==> config.mk <==
export PLATFORM = ihp-sg13g2
export DESIGN_NAME = mole_game_ctrl_flat
export DESIGN_NICKNAME = d
export VERILOG_FILES = /design/src/rtl/mole_pkg.sv /design/src/rtl/mole_game_ctrl_if.sv /design/src/rtl/mole_lfsr.sv /design/src/rtl/mole_game_ctrl.sv /design/src/flat_wrapper.sv
export SDC_FILE = /design/constraint.sdc
export NUM_CORES = 1
export LEC_CHECK = 0
export BUFFER_PORTS_ARGS = -buffer_cell sg13g2_buf_1
export CORE_UTILIZATION = 55
export DETAILED_ROUTE_END_ITERATION = 8
export GPL_TIMING_DRIVEN = 0
export PLACE_DENSITY_LB_ADDON = 0.2
export SYNTH_ARGS = -nofsm -noshare
export SYNTH_HDL_FRONTEND = slang
export SYNTH_SLANG_ARGS = --single-unit
==> constraint.sdc <==
create_clock -name clk -period 2.45 [get_ports clk]
set_input_delay 0.49 -clock clk [delete_from_list [all_inputs] [get_ports clk]]
set_output_delay 0.49 -clock clk [all_outputs]
set_load 0.01 [all_outputs]
==> src/rtl/mole_pkg.sv <==
// Shared definitions for the whack-a-mole round sequencer.
//   state_e       : round sequencer states (also exported for debug)
//   LFSR_*        : hole-selection LFSR width, feedback taps and default seed
//   onehot4       : 2-bit hole index -> 4-bit mole mask
//   sat_inc4      : 4-bit counter increment that sticks at 15
package mole_pkg;

  typedef enum logic [1:0] {
    IDLE = 2'd0,
    GAP  = 2'd1,
    UP   = 2'd2,
    DONE = 2'd3
  } state_e;

  localparam int          LFSR_W        = 4;
  localparam int          LFSR_TAP_A    = 3;
  localparam int          LFSR_TAP_B    = 2;
  localparam logic [3:0]  LFSR_SEED_DEF = 4'b1001;

  function automatic logic [3:0] onehot4(input logic [1:0] idx);
    onehot4 = 4'b0001 << idx;
  endfunction

  function automatic logic [3:0] sat_inc4(input logic [3:0] val);
    sat_inc4 = (val == 4'hF) ? val : val + 4'd1;
  endfunction

endpackage

==> src/rtl/mole_game_ctrl_if.sv <==
// Player/display bundle of the whack-a-mole sequencer.
//   start, btn                         : player side inputs (driven by master)
//   mole, score, misses, busy, done    : display side outputs (driven by slave)
//   dbg_state                          : current sequencer state, for checkers
// Handshake: there is no valid/ready pair here. start is a level sampled on
// every rising edge while the sequencer is in IDLE or DONE and ignored
// otherwise; btn is sampled every edge and only its rising edges count.
interface mole_game_ctrl_if;
  import mole_pkg::*;

  logic       start;
  logic [3:0] btn;
  logic [3:0] mole;
  logic [3:0] score;
  logic [3:0] misses;
  logic       busy;
  logic       done;
  state_e     dbg_state;

  modport master (
    output start, btn,
    input  mole, score, misses, busy, done, dbg_state
  );

  modport slave (
    input  start, btn,
    output mole, score, misses, busy, done, dbg_state
  );

endinterface

==> src/rtl/mole_lfsr.sv <==
// 4-bit Fibonacci LFSR choosing the hole for each round.
//   clk, rst_n : clock, async active-low reset (reset loads SEED)
//   load_i     : reload SEED (new game)
//   step_i     : advance one step (a mole is being raised)
//   sel_o      : low two bits of the current value = hole index
module mole_lfsr
  import mole_pkg::*;
#(
  parameter logic [LFSR_W-1:0] SEED = LFSR_SEED_DEF
) (
  input  logic       clk,
  input  logic       rst_n,
  input  logic       load_i,
  input  logic       step_i,
  output logic [1:0] sel_o
);

  logic [LFSR_W-1:0] lfsr_q;
  logic [LFSR_W-1:0] lfsr_d;

  // Shift left, feeding back the XOR of the two top taps.
  always_comb begin
    lfsr_d = lfsr_q;
    if (load_i) begin
      lfsr_d = SEED;
    end else if (step_i) begin
      lfsr_d = {lfsr_q[LFSR_W-2:0], lfsr_q[LFSR_TAP_A] ^ lfsr_q[LFSR_TAP_B]};
    end
  end

  always_ff @(posedge clk or negedge rst_n) begin
    if (!rst_n) begin
      lfsr_q <= SEED;
    end else begin
      lfsr_q <= lfsr_d;
    end
  end

  assign sel_o = lfsr_q[1:0];

endmodule

==> src/rtl/mole_game_ctrl.sv <==
// Whack-a-mole round sequencer: raises one pseudo-randomly chosen mole per
// round, opens a fixed hit window, judges button rising edges against it and
// keeps saturating score/miss totals over ROUNDS rounds.
//   clk, rst_n : clock, async active-low reset
//   bus        : mole_game_ctrl_if.slave (start/btn in; mole, score, misses,
//                busy, done, dbg_state out -- all outputs registered)
module mole_game_ctrl
  import mole_pkg::*;
#(
  parameter int               UP_CYCLES  = 8,
  parameter int               GAP_CYCLES = 4,
  parameter int               ROUNDS     = 15,
  parameter logic [LFSR_W-1:0] LFSR_SEED = LFSR_SEED_DEF
) (
  input  logic              clk,
  input  logic              rst_n,
  mole_game_ctrl_if.slave   bus
);

  state_e     state_q;
  logic [7:0] timer_q;
  logic [3:0] round_q;
  logic [3:0] btn_q;
  logic [3:0] mole_q;
  logic [3:0] score_q;
  logic [3:0] misses_q;
  logic       busy_q;
  logic       done_q;

  logic [1:0] sel;
  logic [3:0] rise;
  logic       wrong;
  logic       hit;
  logic       timeout;
  logic       start_ok;
  logic       raise;
  logic [3:0] round_d;

  assign rise     = bus.btn & ~btn_q;
  // In UP the mole register holds onehot(sel), so it doubles as the hole mask.
  assign wrong    = |(rise & ~mole_q);
  assign hit      = |(rise & mole_q);
  assign timeout  = (timer_q == 8'd0);
  assign start_ok = bus.start && ((state_q == IDLE) || (state_q == DONE));
  assign raise    = (state_q == GAP) && (timer_q == 8'd0);
  assign round_d  = round_q + 4'd1;

  mole_lfsr #(.SEED(LFSR_SEED)) u_lfsr (
    .clk    (clk),
    .rst_n  (rst_n),
    .load_i (start_ok),
    .step_i (raise),
    .sel_o  (sel)
  );

  always_ff @(posedge clk or negedge rst_n) begin
    if (!rst_n) begin
      state_q  <= IDLE;
      timer_q  <= 8'd0;
      round_q  <= 4'd0;
      btn_q    <= 4'd0;
      mole_q   <= 4'd0;
      score_q  <= 4'd0;
      misses_q <= 4'd0;
      busy_q   <= 1'b0;
      done_q   <= 1'b0;
    end else begin
      btn_q <= bus.btn;
      case (state_q)
        IDLE, DONE: begin
          if (bus.start) begin
            state_q  <= GAP;
            timer_q  <= 8'(GAP_CYCLES - 1);
            round_q  <= 4'd0;
            score_q  <= 4'd0;
            misses_q <= 4'd0;
            mole_q   <= 4'd0;
            busy_q   <= 1'b1;
            done_q   <= 1'b0;
          end
        end
        GAP: begin
          if (!timeout) begin
            timer_q <= timer_q - 8'd1;
          end else begin
            state_q <= UP;
            mole_q  <= onehot4(sel);
            timer_q <= 8'(UP_CYCLES - 1);
          end
        end
        UP: begin
          if (wrong || hit || timeout) begin
            // A wrong bit beats a correct one pressed in the same cycle.
            if (hit && !wrong) begin
              score_q <= sat_inc4(score_q);
            end else begin
              misses_q <= sat_inc4(misses_q);
            end
            mole_q  <= 4'd0;
            round_q <= round_d;
            if (round_d == 4'(ROUNDS)) begin
              state_q <= DONE;
              busy_q  <= 1'b0;
              done_q  <= 1'b1;
            end else begin
              state_q <= GAP;
              timer_q <= 8'(GAP_CYCLES - 1);
            end
          end else begin
            timer_q <= timer_q - 8'd1;
          end
        end
        default: state_q <= IDLE;
      endcase
    end
  end

  assign bus.mole      = mole_q;
  assign bus.score     = score_q;
  assign bus.misses    = misses_q;
  assign bus.busy      = busy_q;
  assign bus.done      = done_q;
  assign bus.dbg_state = state_q;

endmodule

==> src/flat_wrapper.sv <==
// flat-port wrapper written by rule: the top's interface ports become plain ports
module mole_game_ctrl_flat import mole_pkg::*;
#(
  parameter int               UP_CYCLES  = 8,
  parameter int               GAP_CYCLES = 4,
  parameter int               ROUNDS     = 15,
  parameter logic [LFSR_W-1:0] LFSR_SEED = LFSR_SEED_DEF
)
  (clk, rst_n, bus_start, bus_btn, bus_mole, bus_score, bus_misses, bus_busy, bus_done, bus_dbg_state);
  mole_game_ctrl_if bus_i ();
  input  logic clk;
  input  logic rst_n;
  input wire logic [$bits(bus_i.start)-1:0] bus_start;
  input wire logic [$bits(bus_i.btn)-1:0] bus_btn;
  output wire logic [$bits(bus_i.mole)-1:0] bus_mole;
  output wire logic [$bits(bus_i.score)-1:0] bus_score;
  output wire logic [$bits(bus_i.misses)-1:0] bus_misses;
  output wire logic [$bits(bus_i.busy)-1:0] bus_busy;
  output wire logic [$bits(bus_i.done)-1:0] bus_done;
  output wire logic [$bits(bus_i.dbg_state)-1:0] bus_dbg_state;
  assign bus_i.start = bus_start;
  assign bus_i.btn = bus_btn;
  assign bus_mole = bus_i.mole;
  assign bus_score = bus_i.score;
  assign bus_misses = bus_i.misses;
  assign bus_busy = bus_i.busy;
  assign bus_done = bus_i.done;
  assign bus_dbg_state = bus_i.dbg_state;
  mole_game_ctrl #(.UP_CYCLES(UP_CYCLES), .GAP_CYCLES(GAP_CYCLES), .ROUNDS(ROUNDS), .LFSR_SEED(LFSR_SEED)) u_core (.clk(clk), .rst_n(rst_n), .bus(bus_i));
endmodule
=== Word level (Yosys, flattened, before mapping) ===
Index checks and enable logic that the tools add are counted.

* Bits of input ports: 7
* Output and inout bits: 16
* Register bits: 36
* Logic and storage cells: 90

* Add/subtract/negate cells: 4
* Shift-type cells: 1
* Equal/unequal tests: 15
* Bitwise operators: 6
* Reduce and logical (&&, ||, !) cells: 20
* Mux-type cells: 34

{| class="wikitable"
|+ Operators by type and width
! kind !! count
|-
| 2-to-1 mux 4 bit || 12
|-
| 2-to-1 mux 8 bit || 4
|-
| case mux 4 bit (2 select lines) || 3
|-
| case mux 8 bit (3 select lines) || 1
|-
| adder 4 x 1 -> 4 bit, second input constant || 3
|-
| AND 4 bit || 3
|-
| equality test 4 bit, second input constant || 3
|-
| case mux 4 bit (3 select lines) || 1
|-
| AND reduction 5 bit || 2
|-
| logical NOT 8 bit || 1
|-
| 2-to-1 mux 2 bit || 4
|-
| inequality test 2 x 1 -> 1 bit, second input constant || 4
|-
| inequality test 2 bit, second input constant || 4
|-
| NOT 4 bit || 2
|-
| OR reduction 4 bit || 2
|-
| subtractor 8 x 1 -> 8 bit, second input constant || 1
|-
| 2-to-1 mux 1 bit || 6
|-
| case mux 2 bit (3 select lines) || 1
|-
| AND reduction 3 bit || 2
|-
| equality test 2 bit, second input constant || 2
|-
| case mux 1 bit (2 select lines) || 2
|-
| AND reduction 4 bit || 1
|-
| nonzero test 2 bit || 2
|-
| << shifter 1 x 2 -> 4 bit, first input constant || 1
|-
| 9 further kinds || 13
|}

=== Depth between registers and ports, before layout ===
Gate-level depths: netlist of the first run.

* Word-level depth: 9
* Mapped depth: 7
* Mapped depth without buffers: 6

=== Hierarchy ===
From an unflattened synthesis of the first run, not the netlist that was laid out.

* Cells, all modules: 206
* Area total of the unflattened synthesis: 3391.0 um^2

{| class="wikitable"
|+ Modules (own cells, without submodules)
! module !! times used !! area an instance (um^2) !! seq. area each (um^2) !! cells each
|-
| mole_game_ctrl || 1 || 3062.6 || 1567.6 || 186
|-
| mole_lfsr || 1 || 328.4 || 196.0 || 20
|}

=== Worst setup path before layout of the first run ===
No wires, ideal clock.

* Path type: input-to-reg
* Start point: input port bus_btn[1]
* End point: register u_core.state_q[0] (netlist: u_core.bus.dbg_state[0])
* Data arrival time: 1.340 ns
* Library setup time: 0.117 ns
* Slack: 0.993 ns
* Stages on the path: 7
* Buffers on the path: 1
* Data required time: 2.333 ns
* Cell sequence: nor2b_1 -> a22oi_1 -> and3_1 -> a21o_1 -> buf_1 -> a21o_1 -> a21o_1

* Cells in the longest elaborated chain, start to end: 7
* Elaborated cells between the ends (all ways): 9
* Those cells by class: eq/ne (1); bitwise (3); reduce/logical (5)

{| class="wikitable"
|+ Ends and longest elaborated chain
! element !! line !! text
|-
| from (decl) || flat_wrapper.sv:14 || <nowiki>input wire logic [$bits(bus_i.btn)-1:0] bus_btn;</nowiki>
|-
| AND 4 bit (*) || mole_game_ctrl.sv:39 || <nowiki>assign rise = bus.btn & ~btn_q;</nowiki>
|-
| AND 4 bit, on equally long branches || mole_game_ctrl.sv:41, mole_game_ctrl.sv:42 ||
|-
| OR reduction 4 bit, on equally long branches || mole_game_ctrl.sv:41, mole_game_ctrl.sv:42 ||
|-
| logical OR 1 bit (*) (2 in a row) || mole_game_ctrl.sv:92 || <nowiki>if (wrong || hit || timeout) begin</nowiki>
|-
| inequality test 2 x 1 -> 1 bit (no source line) (*) || - ||
|-
| AND reduction 3 bit (no source line) (*) || - ||
|-
| to (signal assigned) || mole_game_ctrl.sv:86 || <nowiki>state_q <= UP;</nowiki>
|-
| to (signal assigned) || mole_game_ctrl.sv:102 || <nowiki>state_q <= DONE;</nowiki>
|-
| to (signal assigned) || mole_game_ctrl.sv:106 || <nowiki>state_q <= GAP;</nowiki>
|-
| to (decl) || mole_game_ctrl.sv:20 || <nowiki>state_e state_q;</nowiki>
|}

Every way passes the cells marked *; elsewhere a longest branch is shown, timed or not.
A chain may end at the register's enable or synchronous reset.

=== Worst setup path after layout of the first run ===
* Start point: register u_core.timer_q[0]
* End point: register u_core.score_q[2] (netlist: u_core.bus.score[2])

* Cells in the longest elaborated chain, start to end: 4

{| class="wikitable"
|+ Ends and longest elaborated chain
! element !! line !! text
|-
| from (decl) || mole_game_ctrl.sv:21 || <nowiki>logic [7:0] timer_q;</nowiki>
|-
| from (signal assigned) || mole_game_ctrl.sv:73 || <nowiki>timer_q <= 8'(GAP_CYCLES - 1);</nowiki>
|-
| from (signal assigned) || mole_game_ctrl.sv:84 || <nowiki>timer_q <= timer_q - 8'd1;</nowiki>
|-
| from (signal assigned) || mole_game_ctrl.sv:88 || <nowiki>timer_q <= 8'(UP_CYCLES - 1);</nowiki>
|-
| logical NOT 8 bit || mole_game_ctrl.sv:43 || <nowiki>assign timeout = (timer_q == 8'd0);</nowiki>
|-
| logical OR 1 bit || mole_game_ctrl.sv:92 ||
|-
| inequality test 2 x 1 -> 1 bit (no source line) || - ||
|-
| AND reduction 5 bit (no source line) || - ||
|-
| to (signal assigned) || mole_game_ctrl.sv:95 || <nowiki>score_q <= sat_inc4(score_q);</nowiki>
|-
| to (decl) || mole_game_ctrl.sv:25 || <nowiki>logic [3:0] score_q;</nowiki>
|}

No other way between the ends.

==> summary.md, run 1 <==
| Metric | Value |
|---|---|
| Status | `finished, final reports clean` |
| Sum of negative setup slack | `0 ps` |
| Largest family of logic cells by synthesized area | `simple AND/OR/NAND/NOR gates` |
| Largest net degree at the start of global routing | `9` |
| Placed Cells | `233` |
| Critical Path AT | `1650 ps` |
| Xor and xnor area share after synthesis | `0.01302` |
| Die W | `113.0 microns` |
| Post-synthesis sequential area ratio | `0.5274` |
| Hold_buf cts | `0` |
| Ys flop type | `dfrbpq_1` |
| Layout area overhead | `11.50%` |
| Mean post-synth cell area | `16.64 sq um` |
| # fillers | `295` |
| R2r startpoint | `u_core.timer_q[0]` |
| CP max FO | `8` |
| Startpoint class of the critical path | `flip-flop` |
| Netlist cell types | `29` |
| Via/cell ratio | `6.654` |
| Final hold viol count | `0` |
| Clock Latency Late Sink | `220 ps` |
| Max-Cap Viols | `0` |
| Initial antenna violation count | `0` |
| Setup bufs post-CTS | `0` |
| TritonCTS clock tree | `done` |
| Routed wire length | `5.999 mm` |
| Clock Path Buffers | `2` |
| I/O Buffers | `22` |
| Pleak | `149.7 nW` |
| DRC errors left | `0` |
| Synth Net Count | `208` |
| Post-cts sizing count | `0` |
| CTS H-Tree Depth | `3` |
| Area leader, netlist | `dfrbpq_1` |
| Transition time at the pin with the least slew margin | `278.2 ps` |
| Die ar. | `12760 sq um` |
| Tapcells | `0` |
| Highest Clock Rate | `0.6460 GHz` |
| Final Total Pwr | `1.598 mW` |
| Row count | `20` |
| Crit Path Class | `reg -> reg` |
| Clk sinks | `36` |
| Final setup vio count | `0` |
| Height of the chip | `113.0 microns` |
| Flop-to-flop setup slack | `900 ps` |
| Initial Utilization | `0.5724` |
| Hold WC Path Type | `reg -> reg` |
| Ports | `23` |
| Post-synthesis simple-gate area fraction | `0.2436` |
| Grt ovf | `0` |
| Yosys warnings | `1` |
| GPL Wtd Cong | `0.4871` |
| Post-synthesis mux area share | `0` |
| Ranking of synthesized cells by area | `dfrbpq_1, o21ai_1, a21o_1` |
| R2r endpoint | `u_core.bus.score[2]` |
| Vias in the first global route | `1619` |
| Root buffer cell | `buf_4` |
| Top cell type's share of synthesized area | `0.5274` |
| Reg2reg path depth | `7` |
| Max-fanout violation count | `0` |
| CP Capture Type | `flip-flop` |
| CTS clk-pin slew, worst paths | `40 ps` |
| Yosys reg bits | `36` |
| Ant diodes | `0` |
| Post-DR wirelength/cell | `24.39 microns` |
| Initial DRT Pass Iterations | `4` |
| Fraction of layout cells with a size suffix above 1 | `0.06098` |
| 1st-iter DRT viols | `104` |
| Post-Synthesis Cells | `201` |
| First-pass GRT wire length | `9.900 mm` |
| Most instantiated library cell after synthesis | `dfrbpq_1` |
| CORE AREA | `5842 sq um` |
| Routed via count | `1637` |
| Inserted Clock Buffers | `9` |
| WP data required | `2550 ps` |
| Final Max Tran Viols | `0` |
| Crit share post-route | `0.6319` |
| Complex-gate fraction of the synthesized area | `0.1769` |
| Worst setup startpoint | `u_core.timer_q[0]` |
| DP HPWL | `4.611 mm` |
| Critical path endpoint | `u_core.bus.score[2]` |
| Period minus WS final | `1548 ps` |
| Antenna Violating Nets Remaining | `0` |
| Layout Skew | `5.472 ps` |
| Cell Count, Final, Fillers Out | `246` |
| Final net count | `251` |
| PD cells | `428.7 nW/um^2` |
| Slew headroom | `0.8891` |
| Post-Syn Area | `3344 sq um` |
| RSZ-0062 raised after global routing | `false` |
| Total track usage | `0.07090` |
| Maximum vdd drop | `2709 uV` |
| Post-synth top cells | `dfrbpq_1, o21ai_1, a21oi_1` |
==> critical path, stage by stage, from the launching register on <==
cell and delay [ps]:
dfrbpq_1 230, nor4_2 290, nand4_1 270, nand4_1 150, a21oi_2 110, buf_1 180, o21ai_1 140, o21ai_1 60
==> flip-flops by register name, indices dropped and copies added (netlist names) <==
signal                flops
u_core.u_lfsr.lfsr_q      4
u_core.bus.done           1
u_core.round_q            4
u_core.bus.dbg_state      2
u_core.btn_q              4
u_core.bus.busy           1
u_core.bus.misses         4
u_core.bus.mole           4
u_core.timer_q            8
u_core.bus.score          4
==> metal layers <==
metal	vias up	GRT usage	wire length, microns
Metal3	47	0.1059	2518
Metal2	755	0.1877	3295
Metal5	-	0	2
Metal4	2	0	183
Metal1	833	-	-
==> placed cells by master, fill, tap and decap left out, drive strengths merged, types with 3 or more instances in the layout <==
cell / netlist / routed
and4: 5 / 5
o21ai: 28 / 28
buf: 7 / 48
nand4: 4 / 4
nor3: 5 / 5
nand3: 13 / 13
and3: 5 / 5
nor4: 4 / 4
nand2: 13 / 13
dfrbpq: 36 / 36
nor2b: 8 / 8
nor2: 13 / 13
a21oi: 16 / 16
nand3b: 5 / 5
a21o: 13 / 13
inv: 13 / 17
nand2b: 3 / 3
==> worst min-delay path by stage <==
| stage | startpoint | endpoint | slack, ps | depth (start not counted) |
|---|---|---|---|---|
| 2_1_floorplan | u_core.timer_q[7] | u_core.timer_q[7] | 260 | 2 |
| 4_1_cts | u_core.timer_q[7] | u_core.timer_q[7] | 280 | 2 |
| 3_3_place_gp | u_core.timer_q[7] | u_core.timer_q[7] | 270 | 2 |
| 6_report | u_core.timer_q[7] | u_core.timer_q[7] | 280 | 2 |
| 3_5_place_dp | u_core.timer_q[7] | u_core.timer_q[7] | 270 | 2 |
| 5_1_grt | u_core.timer_q[7] | u_core.timer_q[7] | 290 | 2 |
==> layout make-up <==
| type | count | area (sq um) | share of cell area |
|---|---|---|---|
| buffer | 7 | 59.88 | 0.01606 |
| clock buffer | 9 | 130.6 | 0.03504 |
| clock inverter | 4 | 21.77 | 0.005839 |
| inverter | 13 | 70.76 | 0.01898 |
| multi-input combinational | 145 | 1450 | 0.3888 |
| sequential | 36 | 1764 | 0.4730 |
| timing repair buffer | 32 | 232.2 | 0.06229 |
==> metrics by stage <==
stage               hold WS, ps  utilization  instance area (sq um)  setup slack (ps)
floorplan                 255.4            -                   3344             992.7
global placement          265.7       0.5997                   3504             743.1
detailed placement        272.5       0.6121                   3576             714.7
CTS                       283.8       0.6382                   3729             920.8
global route              293.8       0.6382                   3729             732.2
finish                    282.1       0.6382                   3729             901.9
==> where the power goes <==
group	switching [mW]	internal, mW
sequential	0.0675	0.918
clock	0.135	0.139
combinational	0.207	0.131
==> cell families after synthesis <==
group | Yosys count
DFF | 36
xor gates and xnor gates | 3
buffers and inverters | 20
AOI/OAI and AO/OA | 59
and+or+nand+nor | 83
Note: power is estimated with default switching activity, not from simulation.
==> run 2, diff against run 1 <==
==> constraint.sdc (replaced) <==
create_clock -name clk -period 1.6 [get_ports clk]
set_input_delay 0.32 -clock clk [delete_from_list [all_inputs] [get_ports clk]]
set_output_delay 0.32 -clock clk [all_outputs]
set_load 0.01 [all_outputs]
==> summary.md, run 2 (same netlist as run 1, synthesis figures left out) <==
| Metric | Value |
|---|---|
| Initial antenna violation count | `0 (unchanged)` |
| Inserted Clock Buffers | `9 (unchanged)` |
| Post-route cell area | `3747 sq um (+0.49%)` |
| Transition time at the pin with the least slew margin | `266.0 ps (-12.23 ps)` |
| Critical path's slowest cell | `nor4_2` |
| Final Max Tran Viols | `0 (unchanged)` |
| Clock Latency Late Sink | `220 ps (about the same)` |
| Clock Path Buffers | `2 (unchanged)` |
| CP max FO | `6 (-2)` |
| Place WS | `34.68 ps (-680.0 ps)` |
| Cell Count, Final, Fillers Out | `248 (+0.81%)` |
| Final net count | `253 (+0.80%)` |
| Top reg by flops | `u_core.timer_q` |
| Ant diodes | `0 (unchanged)` |
| Die ar. | `12760 sq um (unchanged)` |
| R2r endpoint | `u_core.timer_q[5]` |
| WP data required | `1690 ps (-860 ps)` |
| Status | `finished, final reports clean` |
| Metal2 WL | `3.250 mm (-1.4%)` |
| CTS clk-pin slew, worst paths | `40 ps (about the same)` |
| Crit share post-route | `0.9211 (+0.2892)` |
| GPL Wtd Cong | `0.4871 (unchanged)` |
| Placed Cells | `233 (unchanged)` |
| Max-Cap Viols | `0 (unchanged)` |
| Critical Path AT | `1570 ps (-80 ps)` |
| Layout Skew | `4.821 ps (-0.6514 ps)` |
| Hold Crit Endpoint | `u_core.btn_q[2]` |
| Clk sinks | `36 (unchanged)` |
| Clock share of power | `0.171 (about the same)` |
| Via/cell ratio | `6.609 (-0.69%)` |
| First-pass GRT wire length | `9.900 mm (unchanged)` |
| Reg2reg path depth | `8 (+1)` |
| Fraction of layout cells with a size suffix above 1 | `0.06855 (+0.007573)` |
| Routed wire length | `6.000 mm (about the same)` |
| Sum of negative setup slack | `0 ps (unchanged)` |
| Internal | `1.827 mW (+54%)` |
| Pleak | `149.3 nW (-0.27%)` |
| Ports | `23 (unchanged)` |
| Sequential share of power | `0.615 (-0.002)` |
| Commonest non-fill, non-tap cell in the layout | `buf_1` |
| Hold_buf cts | `0 (unchanged)` |
| Largest register FFs | `8 (unchanged)` |
| Most frequent cells in the layout | `buf_1, dfrbpq_1, o21ai_1, inv_1, a21oi_1` |
| PD cells | `655.1 nW/um^2 (+53%)` |
| Layout area overhead | `12.05%` |
| Antenna Violating Nets Remaining | `0 (unchanged)` |
| Initial Utilization | `0.5724 (unchanged)` |
| Worst setup margin | `126.3 ps (-775.7 ps)` |
| NetSw | `0.6277 mW (+53%)` |
| Slew headroom | `0.8939 (+0.004876)` |
| Total track usage | `0.07090 (unchanged)` |
| Final setup vio count | `0 (unchanged)` |
| TritonCTS clock tree | `done` |
| Largest net degree at the start of global routing | `9 (unchanged)` |
| CTS H-Tree Depth | `3 (unchanged)` |
| Max-fanout violation count | `0 (unchanged)` |
| Highest Clock Rate | `0.6786 GHz (+5.0%)` |
| DRC errors left | `0 (unchanged)` |
| Final Total Pwr | `2.454 mW (+54%)` |
| Dpl cell area | `3576 sq um (unchanged)` |
| Root buffer cell | `buf_4` |
| Tapcells | `0 (unchanged)` |
| Comb power frac | `0.214 (+0.002)` |
| Hold Crit Start | `bus_btn[2]` |
| CORE AREA | `5842 sq um (unchanged)` |
| Vias in the first global route | `1619 (unchanged)` |
| DP HPWL | `4.611 mm (unchanged)` |
| 1st-iter DRT viols | `114 (+9.6%)` |
| Metal3 Wirelength | `2.524 mm (+0.24%)` |
| I/O Buffers | `22 (unchanged)` |
| Row count | `20 (unchanged)` |
| Startpoint class of the critical path | `flip-flop` |
| Final hold viol count | `0 (unchanged)` |
| Post-DR wirelength/cell | `24.19 microns (-0.79%)` |
| CP Capture Type | `flip-flop` |
| Hold WC Path Type | `in -> reg` |
| Height of the chip | `113.0 microns (unchanged)` |
| Sw Ratio | `0.2557 (-0.0004691)` |
| Maximum vdd drop | `4148 uV (+53%)` |
| Period minus WS final | `1474 ps (-74.34 ps)` |
| Routed via count | `1639 (+0.12%)` |
| Max stage delay on crit path | `280 ps (about the same)` |
| Crit Path Class | `reg -> reg` |
| Flop-to-flop setup slack | `130 ps (-780 ps)` |
| Grt ovf | `0 (unchanged)` |
| Die W | `113.0 microns (unchanged)` |
| Metal4 wire len | `223 microns (+22%)` |
| R2r startpoint | `u_core.timer_q[0]` |
| Hold depth | `1 (-1)` |
| Initial DRT Pass Iterations | `4 (unchanged)` |
| CP cell instances | `nor4_2 > nand4_1 > buf_2 > buf_1 > and4_1 > nor2_2 > a21oi_1 > o21ai_1` |
run 2: final cells by class:
class	count	area, sq um
buffer	7	59.88
clock buffer	9	130.6
clock inverter	4	21.77
inverter	13	70.76
fill	292	2096
timing repair buffer	34	250.4
sequential	36	1764
multi-input combinational	145	1450
run 2: power by group through the flow:
stage | clock (mW) | sequential, mW | combinational (mW)
3_3_place_gp | 0 | 1.51 | 0.476
2_1_floorplan | 0 | 1.50 | 0.360
6_report | 0.421 | 1.51 | 0.525
4_1_cts | 0.429 | 1.51 | 0.518
5_1_grt | 0.469 | 1.52 | 0.590
3_5_place_dp | 0 | 1.52 | 0.513
run 2: layer usage:
layer | share of wire | track usage | vias up
Metal2 | 0.54 | 0.1877 | 745
Metal5 | 0.00033 | 0 | -
Metal1 | - | - | 838
Metal3 | 0.42 | 0.1059 | 54
Metal4 | 0.037 | 0 | 2
run 2: critical path: cells and delay by family (launching register included):
| kind | cells | cell delay (ps) |
|---|---|---|
| AOI/OAI and AO/OA | 2 | 250 |
| DFF | 1 | 230 |
| buffers and inverters | 2 | 200 |
| and+or+nand+nor | 4 | 670 |
run 2: worst max-delay path by stage:
stage | startpoint | cells past startpoint | to | slack [ps]
floorplan | bus_btn[1] | 7 | u_core.bus.dbg_state[0] | 310
global placement | bus_btn[3] | 8 | u_core.bus.mole[0] | 60
detailed placement | bus_btn[3] | 8 | u_core.bus.score[2] | 30
CTS | u_core.timer_q[0] | 7 | u_core.bus.score[1] | 70
global route | u_core.timer_q[0] | 8 | u_core.timer_q[5] | -0.2
finish | u_core.timer_q[0] | 8 | u_core.timer_q[5] | 130
run 2: timing repair:
action                                  in CTS  in global routing
setup buffers                                0                  2
resized for setup                            0                  1
hold endpoints to repair                     0                  0
endpoints found under the setup margin       0                 14
run 2: through the flow:
stage / utilization / hold slack [ps]
final: 0.6413 / 196.0
after global routing: 0.6413 / 175.9
after CTS: 0.6382 / 186.0
after detailed placement: 0.6121 / 272.5
after global placement: 0.5997 / 265.7
after floorplan: - / 255.4
==> run 3, diff against run 2 <==
--- a/config.mk
+++ b/config.mk
@@ -5,11 +5,12 @@
 export SDC_FILE = /design/constraint.sdc
 export NUM_CORES = 1
 export LEC_CHECK = 0
-export BUFFER_PORTS_ARGS = -buffer_cell sg13g2_buf_1
+export BUFFER_PORTS_ARGS = -buffer_cell sg13g2_buf_2
 export CORE_UTILIZATION = 55
 export DETAILED_ROUTE_END_ITERATION = 8
 export GPL_TIMING_DRIVEN = 0
 export PLACE_DENSITY_LB_ADDON = 0.2
+export SLEW_MARGIN = 30
 export SYNTH_ARGS = -nofsm -noshare
 export SYNTH_HDL_FRONTEND = slang
 export SYNTH_SLANG_ARGS = --single-unit
==> summary.md, run 3 (same netlist as run 1, synthesis figures left out) <==
| Metric | Value |
|---|---|
| Hold_buf cts | `0 (unchanged)` |
| CP max FO | `8 (+2)` |
| TritonCTS clock tree | `done` |
| Final Max Tran Viols | `0 (unchanged)` |
| Total track usage | `0.06950 (-0.001398)` |
| Root buffer cell | `buf_4` |
| Routed via count | `1684 (+2.7%)` |
| Max-fanout violation count | `0 (unchanged)` |
| Ant diodes | `0 (unchanged)` |
| Critical Path AT | `1560 ps (about the same)` |
| Antenna Violating Nets Remaining | `0 (unchanged)` |
| Final Total Pwr | `2.486 mW (+1.3%)` |
| PD cells | `653.0 nW/um^2 (-0.31%)` |
| Max-Cap Viols | `0 (unchanged)` |
| R2r startpoint | `u_core.bus.dbg_state[1]` |
| Fraction of layout cells with a size suffix above 1 | `0.1514 (+0.08285)` |
| Largest net degree at the start of global routing | `9 (unchanged)` |
| Slew headroom | `0.8850 (-0.008917)` |
| Inserted Clock Buffers | `9 (unchanged)` |
| CTS clk-pin slew, worst paths | `40 ps (about the same)` |
| GPL Wtd Cong | `0.4872 (about the same)` |
| Post-DR wirelength/cell | `24.31 microns (+0.50%)` |
| I/O Buffers | `22 (unchanged)` |
| Final setup vio count | `0 (unchanged)` |
| Pleak | `147.5 nW (-1.3%)` |
| Final hold viol count | `0 (unchanged)` |
| Startpoint class of the critical path | `flip-flop` |
| Metal3 Wirelength | `2.608 mm (+3.3%)` |
| Tapcells | `0 (unchanged)` |
| 1st-iter DRT viols | `89 (-22%)` |
| Commonest non-fill, non-tap cell in the layout | `dfrbpq_1` |
| Height of the chip | `113.0 microns (unchanged)` |
| Ports | `23 (unchanged)` |
| Initial Utilization | `0.5724 (unchanged)` |
| Hold Crit Endpoint | `u_core.btn_q[1]` |
| Initial antenna violation count | `0 (unchanged)` |
| CP cell instances | `nor2b_1 > buf_4 > buf_1 > a21o_1 > buf_1 > a21o_1 > a21o_1` |
| Die W | `113.0 microns (unchanged)` |
| Clk sinks | `36 (unchanged)` |
| Crit share post-route | `0.9103 (-0.01079)` |
| Row count | `20 (unchanged)` |
| DP HPWL | `4.591 mm (-0.44%)` |
| Worst setup margin | `143.5 ps (+17.26 ps)` |
| Status | `finished, final reports clean` |
| Metal4 wire len | `242 microns (+8.5%)` |
| Hold Crit Start | `bus_btn[1]` |
| First-pass GRT wire length | `9.835 mm (-0.66%)` |
| Maximum vdd drop | `6166 uV (+49%)` |
| DRC errors left | `0 (unchanged)` |
| CORE AREA | `5842 sq um (unchanged)` |
| Period minus WS final | `1456 ps (-17.26 ps)` |
| Initial DRT Pass Iterations | `4 (unchanged)` |
| Sum of negative setup slack | `0 ps (unchanged)` |
| Top reg by flops | `u_core.timer_q` |
| Transition time at the pin with the least slew margin | `288.3 ps (+22.36 ps)` |
| Most frequent cells in the layout | `dfrbpq_1, o21ai_1, buf_2, buf_1, inv_1` |
| Hold WC Path Type | `in -> reg` |
| R2r endpoint | `u_core.bus.mole[0]` |
| Highest Clock Rate | `0.6866 GHz (+1.2%)` |
| Vias in the first global route | `1608 (-0.68%)` |
| Most used cell along the critical path | `a21o_1` |
| Crit Path Class | `reg -> reg` |
| Critical path's slowest cell | `dfrbpq_1` |
| Layout area overhead | `13.84%` |
| Die ar. | `12760 sq um (unchanged)` |
| Routed wire length | `6.103 mm (+1.7%)` |
| WP data required | `1710 ps (+20 ps)` |
| Metal2 WL | `3.243 mm (-0.22%)` |
| Layout Skew | `3.196 ps (-1.625 ps)` |
| Hold depth | `1 (unchanged)` |
| Flop-to-flop setup slack | `140 ps (+20 ps)` |
| Place WS | `25.49 ps (-9.194 ps)` |
| Reg2reg path depth | `7 (-1)` |
| Clock Latency Late Sink | `220 ps (about the same)` |
| Max stage delay on crit path | `260 ps (-20 ps)` |
| Final net count | `256 (+1.2%)` |
| Grt ovf | `0 (unchanged)` |
| Clock Path Buffers | `2 (unchanged)` |
| CTS H-Tree Depth | `3 (unchanged)` |
| Via/cell ratio | `6.709 (+1.5%)` |
| CP Capture Type | `flip-flop` |
| Largest register FFs | `8 (unchanged)` |
## run 3: metal layers
metal | share of wire | global-route usage | up-vias
Metal1 | - | - | 844
Metal2 | 0.53 | 0.1831 | 784
Metal3 | 0.43 | 0.1033 | 54
Metal4 | 0.040 | 0.001520 | 2
Metal5 | 0.0013 | 0 | -
## run 3: power breakdown
group	switching, mW	internal [mW]
Clock	0.211	0.213
Sequential	0.105	1.41
Combinational	0.328	0.223
Total	0.644	1.84
## run 3: worst max-delay path, delay by kind of cell, from the launching register on
family                 cells  cell delay, ps
AO/OA/AOI/OAI              3             480
buffers and inverters      3             440
flip-flops                 1             260
AND/OR/NAND/NOR            1             160
## run 3: per-stage QoR
step / hold slack [ps] / std cells / utilization / cell area [sq um]
floorplan: 255.4 / 201 / - / 3344
global placement: 265.0 / 223 / 0.6065 / 3544
detailed placement: 282.3 / 233 / 0.6189 / 3616
CTS: 189.4 / 246 / 0.6450 / 3769
global route: 176.5 / 251 / 0.6516 / 3807
finish: 196.4 / 251 / 0.6516 / 3807
## run 3: cell type report
cell class                      count  area (sq um)
Buffer                              7         59.88
Clock buffer                        9         130.6
Clock inverter                      4         21.77
Fill cell                         289          2036
Inverter                           13         70.76
Multi-Input combinational cell    145          1450
Sequential cell                    36          1764
Timing Repair Buffer               37         310.3
## run 3: timing repair
item | 4_1_cts | 5_1_grt
resized for setup | 0 | 0
endpoints found under the setup margin | 0 | 13
setup buffers | 0 | 5
hold endpoints to repair | 0 | 0
## run 3: worst max path at each step
stage / from / end / slack (ps) / cells past startpoint
floorplan: bus_btn[1] / u_core.bus.dbg_state[0] / 310 / 7
global route: u_core.bus.dbg_state[1] / u_core.timer_q[3] / -1 / 8
finish: u_core.bus.dbg_state[1] / u_core.bus.mole[0] / 140 / 7
CTS: u_core.timer_q[0] / u_core.bus.score[1] / 30 / 7
global placement: bus_btn[3] / u_core.bus.mole[0] / 70 / 8
detailed placement: bus_btn[3] / u_core.bus.score[1] / 30 / 8
